--- config.mk ---
export PLATFORM = ihp-sg13g2
export DESIGN_NAME = path_history_folder
export DESIGN_NICKNAME = d
export VERILOG_FILES = /design/src/rtl/path_history_folder.sv
export SDC_FILE = /design/constraint.sdc
export NUM_CORES = 1
export LEC_CHECK = 0
export BUFFER_PORTS_ARGS = -buffer_cell sg13g2_buf_2
export CAP_MARGIN = 20
export CORE_MARGIN = 20
export CORE_UTILIZATION = 44
export DETAILED_ROUTE_END_ITERATION = 7
export PLACE_DENSITY = 0.74
export SYNTH_ARGS = -nofsm -noshare
export SYNTH_HDL_FRONTEND = slang
export SYNTH_SLANG_ARGS = --single-unit
--- constraint.sdc ---
create_clock -name clk -period 1.56 [get_ports clk]
set_clock_uncertainty 0.2 [all_clocks]
set_input_delay 0.156 -clock clk [delete_from_list [all_inputs] [get_ports clk]]
set_output_delay 0.156 -clock clk [all_outputs]
set_load 0.05 [all_outputs]
--- src/rtl/path_history_folder.sv ---
// Folds the path history into a FOLD_LEN-bit value, updated one history write per cycle.
// A serial scan rebuilds the folded value from the full history when resync is pulsed.
module path_history_folder #(
  parameter int PHIST_LEN = 16,
  parameter int FOLD_LEN  = 10
) (
  input  logic                 clk,
  input  logic                 rst,
  input  logic                 we,
  input  logic [31:0]          pc,
  input  logic [PHIST_LEN-1:0] rdata_phist,
  input  logic                 resync,
  output logic [FOLD_LEN-1:0]  folded,
  output logic                 valid
);

  // state | meaning
  // READY | folded tracks history incrementally, valid=1
  // SCAN  | serial rebuild from rdata_phist, valid=0, folded held

  localparam int CNT_W    = $clog2(PHIST_LEN) + 1;
  localparam int IDX_W    = (PHIST_LEN > 1) ? $clog2(PHIST_LEN) : 1;
  localparam int DROP_POS = PHIST_LEN % FOLD_LEN;
  localparam logic [CNT_W-1:0] LAST_CNT = CNT_W'(PHIST_LEN - 1);

  typedef enum logic {READY, SCAN} state_e;

  state_e              state_q, state_d;
  logic [CNT_W-1:0]    cnt_q, cnt_d;
  logic [FOLD_LEN-1:0] acc_q, acc_d;
  logic [FOLD_LEN-1:0] folded_q, folded_d;
  logic                valid_q, valid_d;
  logic [FOLD_LEN-1:0] ins_bits;
  logic [FOLD_LEN-1:0] scan_bit;
  logic [FOLD_LEN-1:0] scan_next;
  logic                unused_pc;

  assign unused_pc = ^{pc[31:3], pc[1:0]};

  function automatic logic [FOLD_LEN-1:0] rotl1(input logic [FOLD_LEN-1:0] x);
    logic [FOLD_LEN-1:0] r;
    r = '0;
    for (int i = 0; i < FOLD_LEN; i++) r[(i + 1) % FOLD_LEN] = x[i];
    return r;
  endfunction

  always_ff @(posedge clk or posedge rst) begin
    if (rst) begin
      state_q  <= READY;
      cnt_q    <= '0;
      acc_q    <= '0;
      folded_q <= '0;
      valid_q  <= 1'b1;
    end else begin
      state_q  <= state_d;
      cnt_q    <= cnt_d;
      acc_q    <= acc_d;
      folded_q <= folded_d;
      valid_q  <= valid_d;
    end
  end

  always_comb begin
    state_d  = state_q;
    cnt_d    = cnt_q;
    acc_d    = acc_q;
    folded_d = folded_q;
    valid_d  = valid_q;

    // New bit enters at position 0; the bit leaving the window lands at PHIST_LEN mod FOLD_LEN.
    ins_bits           = '0;
    ins_bits[0]        = pc[2];
    ins_bits[DROP_POS] = ins_bits[DROP_POS] ^ rdata_phist[0];

    scan_bit    = '0;
    scan_bit[0] = rdata_phist[cnt_q[IDX_W-1:0]];
    scan_next   = rotl1(acc_q) ^ scan_bit;

    case (state_q)
      READY: begin
        if (resync) begin
          state_d = SCAN;
          cnt_d   = '0;
          acc_d   = '0;
          valid_d = 1'b0;
        end else if (we) begin
          folded_d = rotl1(folded_q) ^ ins_bits;
        end
      end
      SCAN: begin
        if (we || resync) begin
          cnt_d = '0;
          acc_d = '0;
        end else begin
          acc_d = scan_next;
          cnt_d = cnt_q + 1'b1;
          if (cnt_q == LAST_CNT) begin
            folded_d = scan_next;
            valid_d  = 1'b1;
            state_d  = READY;
          end
        end
      end
      default: state_d = READY;
    endcase
  end

  assign folded = folded_q;
  assign valid  = valid_q;

endmodule

**Word level (Yosys, flattened, before mapping)**

Cells that the tools add are included.

- Input bits: 52
- Register bits: 27
- Output and inout bits: 11

- Bitwise logic cells: 3
- Add/sub/neg operators: 1
- Order comparisons: 1
- Eq/ne operators: 6
- Reductions and logical operators: 3
- Muxes and demuxes: 21

Operators by type and width:

| kind | count |
|---|---|
| 2-to-1 mux 10 bit | 6 |
| one-hot mux 10 bit (2 select lines) | 2 |
| 2-to-1 mux 5 bit | 2 |
| one-hot mux 5 bit (2 select lines) | 1 |
| XOR 10 x 1 -> 10 bit | 1 |
| XOR 10 x 7 -> 10 bit | 1 |
| != test 2 bit, second input constant | 4 |
| 2-to-1 mux 1 bit | 7 |
| adder 5 x 1 -> 5 bit, second input constant | 1 |
| == test 5 x 4 -> 1 bit, second input constant | 1 |
| less-than comparator 4 x 5 -> 1 bit, second input constant | 1 |
| binary-select mux 1 bit (select 4 bit) | 1 |
| one-hot mux 1 bit (2 select lines) | 2 |
| AND reduction 4 bit | 1 |
| AND reduction 3 bit | 1 |
| != test 2 x 1 -> 1 bit, second input constant | 1 |
| logical OR 1 bit | 1 |
| NOT 1 bit | 1 |

**Logic depth before layout (Yosys ltp)**

Gate-level depths: netlist of the first run.

- Depth after elaboration: 6
- Gate-level depth with buffers: 7

**Worst setup path before layout of the first run**

Ideal clock, no wire load.

- Path type: register to register
- From: register cnt_q[2]
- To: register acc_q[0]
- Stages on the path, launching flop included: 7
- Required time: 1,232 ps
- Arrival time: 909 ps
- Path slack: 323 ps
- Period minus slack after synthesis: 1,237 ps
- Library setup time: 128 ps
- Cells stage by stage: dfrbpq_1 -> buf_16 -> mux4_1 -> mux2_1 -> mux2_1 -> xnor2_1 -> o21ai_1

- Cells in the longest elaborated chain, start to end: 5

Ends and longest elaborated chain:

| element | RTL line | text |
|---|---|---|
| start, declared | 29 | `logic [CNT_W-1:0] cnt_q, cnt_d;` |
| start signal, assigned | 56 | `cnt_q <= cnt_d;` |
| binary-select mux 1 bit (select 4 bit) | 76 | `scan_bit[0] = rdata_phist[cnt_q[IDX_W-1:0]];` |
| 2-to-1 mux 1 bit (implied by the code) | 76 |  |
| XOR 10 x 1 -> 10 bit | 77 | `scan_next = rotl1(acc_q) ^ scan_bit;` |
| 2-to-1 mux 10 bit | 91 | `if (we \|\| resync) begin` |
| one-hot mux 10 bit (2 select lines) | 79 | `case (state_q)` |
| end signal, assigned | 51 | `acc_q <= '0;` |
| end signal, assigned | 57 | `acc_q <= acc_d;` |
| end, declared | 30 | `logic [FOLD_LEN-1:0] acc_q, acc_d;` |

No other way between the ends. The select of a mux whose other input is x is not followed.
A chain may end at the register's enable or synchronous reset.

**Worst setup path in the final report of the first run**

- From: input we
- To: register acc_q[9]

- Cells in the longest elaborated chain, start to end: 3

Ends and longest elaborated chain:

| element | RTL line | text |
|---|---|---|
| start, declared | 9 | `input logic we,` |
| logical OR 1 bit | 91 |  |
| 2-to-1 mux 10 bit | 91 |  |
| one-hot mux 10 bit (2 select lines) | 79 |  |

No other way between the ends.

==> impl_metrics.json, run 1 <==
{
  "rows": 19,
  "grt_usage": 0.04716,
  "fmax_ghz": 0.6937,
  "htreeDepth": 2,
  "synth-seq-area-share": 0.5197,
  "setup_tns_ps": 0,
  "firstDrtPassIters": 4,
  "rsz0062_at_grt": "false",
  "drv_fanout": 0,
  "maxSlewViolCount": 0,
  "synthXorXnorAreaFrac": 0.02851,
  "nNetsFinal": 219,
  "grt_max_degree": 9,
  "clk_path_buf_depth": 2,
  "cts_made_buffers": 5,
  "wl_um": 4356,
  "layout_common_cells": "buf_2 (33), dfrbpq_1 (27), mux2_1 (20)",
  "areaGrowthSynthToFinish_pct": 14.04,
  "port_buffers": 31,
  "chipWidth_um": 116.1,
  "root_buffer": "buf_4",
  "tightest_slew_ps": 254.5,
  "antenna_found_initial": 0,
  "grt_pass1_vias": 1118,
  "hold-worst-slack_ps": 102.0,
  "period_share": 0.9240,
  "ir_drop_uv": 3165,
  "place_hpwl_um": 3505,
  "final_common_cell": "buf_2",
  "drc": 0,
  "via_per_inst": 6.283,
  "ys_warn_count": 1,
  "grt_pass1_wl_um": 7056,
  "leakage_uw": 0.1752,
  "hp-class": "input port to asynchronous set/reset pin",
  "critPathArrivalTime_ps": 1320,
  "synth_mux_area_frac": 0.2025,
  "core-area_sq_um": 5447,
  "drt_iter0_drc": 78,
  "status": "complete, no violations",
  "timing_worst_setup_path_type": "input port to register",
  "syn_inst": 122,
  "place.gp.congestion": 0.5276,
  "routedWlPerCell_um": 26.24,
  "synth_comb_area_leader": "multiplexers",
  "initial_core_util": 0.4674,
  "vias": 1043,
  "ctsResizeCount": 0,
  "cap_violations": 0,
  "ys_ff_latch": 27,
  "postPlaceCellArea_sq_um": 2792,
  "worst-path-max-fanout": 6,
  "yosys.area_share.simple": 0.06416,
  "netlist_area_sq_um": 2546,
  "cts_tree": "built",
  "slew-limit-headroom": 0.8985,
  "startpoint_type": "input port",
  "path_clk_slew_ps": 50,
  "final_cells": 166,
  "end_kind": "register",
  "syn_nets": 174,
  "clock-sinks": 27,
  "power_per_cell_area_nw_per_um2": 442.5,
  "period_needed_ps": 1441,
  "final_util": 0.5330,
  "diodes": 0,
  "clkLatencyLatePin_ps": 200,
  "layout-drive-gt1-share": 0.2410,
  "ioPinCount": 63,
  "grt_overflow": 0,
  "postSynthAreaPerCell_sq_um": 20.87,
  "synth_compound_area_frac": 0.1082,
  "die_y_um": 116.1,
  "cp.required_ps": 1440,
  "finalHoldViolCount": 0,
  "taps": 0,
  "dp.cells": 158,
  "fin_area_sq_um": 2903,
  "yosysUniqueCellTypes": 22,
  "drtAntennaViolNets": 0,
  "design.die.area_sq_um": 13470,
  "setup_viol": 0
}
[cell families after synthesis]
group,count (synthesis)
buffers and inverters,20
AO/OA/AOI/OAI,27
flip-flops,27
multiplexers,24
XOR/XNOR,5
AND/OR/NAND/NOR,19
[critical path, stage by stage]
cell,delay (ps)
dlygate4sd3_1,360
buf_2,90
nor2b_1,100
nor2b_1,280
buf_1,190
a22oi_1,90
inv_1,50
[Yosys cell counts]
library cell  instances  area share
dfrbpq_1             27        0.52
mux2_1               20        0.14
inv_1                13       0.028
a22oi_1              10       0.043
o21ai_1               9       0.032
nand2_1               6       0.017
a21oi_1               5       0.018
mux4_1                4       0.060
nand2b_1              4       0.014
nor2_1                4       0.011
xnor2_1               3       0.017
a21o_1                2       0.010
buf_1                 2      0.0057
buf_2                 2      0.0071
buf_8                 2       0.019
nor2b_1               2      0.0071
xor2_1                2       0.011
a21oi_2               1      0.0057
buf_16                1       0.018
nand4_1               1      0.0043
nor3_2                1      0.0064
or2_1                 1      0.0036
[what timing repair did]
action	4_1_cts	5_1_grt
endpoints found under the hold margin	3	0
setup buffers	0	0
hold buffers	2	0
setup endpoints to repair	0	0
[final cells by class]
cell class                 instances  area, sq um
sequential                        27         1323
clock inverter                     1        5.443
clock buffer                       5        72.58
fill                             301         2544
inverter                          13        70.76
timing repair buffer              45        404.6
multi-input combinational         75         1027
[registers in the layout (all words and copies together) (netlist names)]
| signal | count |
|---|---|
| acc_q | 10 |
| cnt_q | 5 |
| folded | 10 |
| state_q | 1 |
| valid | 1 |
[path summary, 6_finish.rpt]
check                      slack [ps]            startpoint  cells past startpoint               endpoint
hold / removal                    100                   rst                      2   cnt_q[1]$_DFFE_PP0P_
max in group asynchronous         760                   rst                      3   acc_q[3]$_DFFE_PP0P_
setup reg to reg                  120  cnt_q[1]$_DFFE_PP0P_                      6  folded[2]$_DFFE_PP0P_
min in group clk                  110        rdata_phist[0]                      4  folded[6]$_DFFE_PP0P_
setup / recovery                  120                    we                      7   acc_q[9]$_DFFE_PP0P_
hold reg to reg                   110  acc_q[0]$_DFFE_PP0P_                      2   acc_q[0]$_DFFE_PP0P_
[per-stage QoR]
step                      total power [uW]  setup WS, ps
after floorplan                      999.8         322.9
after global placement                1031         150.1
after detailed placement              1033         140.9
after CTS                             1291         126.9
after global routing                  1319         31.57
final                                 1285         118.5
[power by group]
group / switching [uW] / internal [uW]
Sequential: 5.41 / 941
Combinational: 40.0 / 37.2
Clock: 141 / 120
Total: 186 / 1100
[per-layer routing]
metal   GRT usage  up-vias  wire length, um
Metal1          -      541                -
Metal2     0.1363      488             2522
Metal3    0.06224       14             1753
Metal4          0        0               80
Metal5          0        -                0
Power figures use the tool's default switching activity.
==> inputs of run 2 (changes only) <==
Clock period 1.56 ns to 1.7 ns, I/O delays scaled along.
==> impl_metrics.json, run 2 (synthesis results as in run 1) <==
{
  "end_kind": "register",
  "setup_viol": 0,
  "ctsResizeCount": 0,
  "port_buffers": 31,
  "via_per_inst": 6.049,
  "critPathArrivalTime_ps": 1360,
  "cap_violations": 0,
  "drc": 0,
  "grt_pass1_wl_um": 6746,
  "routedWlPerCell_um": 26.23,
  "rows": 19,
  "die_y_um": 116.1,
  "slew-limit-headroom": 0.9040,
  "drtAntennaViolNets": 0,
  "leakage_uw": 0.1741,
  "setup_tns_ps": 0,
  "grt_usage": 0.04498,
  "vias": 986,
  "fmax_ghz": 0.6744,
  "layout-drive-gt1-share": 0.2393,
  "ioPinCount": 63,
  "worst-path-max-fanout": 8,
  "grt_overflow": 0,
  "status": "complete, no violations",
  "period_share": 0.8722,
  "design.die.area_sq_um": 13470,
  "nNetsFinal": 216,
  "ir_drop_uv": 2162,
  "antenna_found_initial": 0,
  "tightest_slew_ps": 240.7,
  "hold-worst-slack_ps": 16.48,
  "clock-sinks": 27,
  "startpoint_type": "register",
  "place.gp.congestion": 0.5256,
  "maxSlewViolCount": 0,
  "core-area_sq_um": 5447,
  "power_per_cell_area_nw_per_um2": 409.0,
  "grt_max_degree": 9,
  "chipWidth_um": 116.1,
  "wl_um": 4276,
  "initial_core_util": 0.4674,
  "holdBufCountCts": 1,
  "layout_common_cells": "buf_2 (32), dfrbpq_1 (27), mux2_1 (20)",
  "fill_cells": 309,
  "cp.required_ps": 1580,
  "taps": 0,
  "cts_tree": "built",
  "diodes": 0,
  "clk_path_buf_depth": 2,
  "clkLatencyLatePin_ps": 190,
  "drv_fanout": 0,
  "rsz0062_at_grt": "false",
  "place_hpwl_um": 3398,
  "hp-class": "input port to register",
  "post-cts-setup-buffers": 0,
  "drt_iter0_drc": 39,
  "root_buffer": "buf_4",
  "areaGrowthSynthToFinish_pct": 12.76,
  "grt_pass1_vias": 1044,
  "finalHoldViolCount": 0,
  "firstDrtPassIters": 4,
  "period_needed_ps": 1483,
  "cts_made_buffers": 5,
  "path_clk_slew_ps": 50,
  "timing_worst_setup_path_type": "register to register",
  "htreeDepth": 2,
  "final_common_cell": "buf_2"
}
==> run 2: changes by cell type in the layout (fill, tap and decap cells not counted) <==
cell           change
dlygate4sd3_1      -1
buf_2              -1
buf_1              -1
==> run 2: critical path: stages (launching register included) <==
cell	delay [ps]
dfrbpq_1	330
inv_1	110
nor3_2	150
nand2_1	130
a21oi_2	100
buf_2	160
mux2_1	190
==> run 2: stage by stage <==
stage | utilization | setup WS (ps) | std cells | power [uW] | cell area (sq um)
after floorplan | - | 462.9 | 122 | 917.4 | 2546
after global placement | 0.5097 | 235.6 | 156 | 945.1 | 2776
after detailed placement | 0.5097 | 220.2 | 156 | 947.6 | 2776
after CTS | 0.5270 | 205.6 | 163 | 1181 | 2870
after global routing | 0.5270 | 147.9 | 163 | 1209 | 2870
final | 0.5270 | 217.2 | 163 | 1174 | 2870
==> run 2: where the power goes <==
group,internal [uW],total (uW),switching [uW]
combinational,32.4,67.3,34.9
clock,111,238,127
sequential,863,869,6.02
==> run 2: layer usage <==
layer,up-vias,wire (um),GRT usage
Metal1,531,-,-
Metal2,451,2628,0.1278
Metal3,4,1642,0.06094
Metal4,0,5,0
Metal5,-,0,0
==> run 2: worst paths after layout <==
| check | slack, ps | depth (start not counted) | end | start |
|---|---|---|---|---|
| setup / recovery | 220 | 6 | folded[9]$_DFFE_PP0P_ | cnt_q[2]$_DFFE_PP0P_ |
| max in group asynchronous | 910 | 3 | folded[6]$_DFFE_PP0P_ | rst |
| hold / removal | 20 | 3 | folded[0]$_DFFE_PP0P_ | we |
| setup reg to reg | 220 | 6 | folded[9]$_DFFE_PP0P_ | cnt_q[2]$_DFFE_PP0P_ |
| min in group asynchronous | 90 | 2 | acc_q[5]$_DFFE_PP0P_ | rst |
| hold reg to reg | 100 | 2 | cnt_q[4]$_DFFE_PP0P_ | cnt_q[4]$_DFFE_PP0P_ |
==> run 2: layout make-up <==
cell class / instances / area [sq um] / area share
Clock buffer: 5 / 72.58 / 0.02528
Clock inverter: 1 / 5.443 / 0.001896
Inverter: 13 / 70.76 / 0.02465
Multi-Input combinational cell: 75 / 1027 / 0.3578
Sequential cell: 27 / 1323 / 0.4608
Timing Repair Buffer: 42 / 372.0 / 0.1296
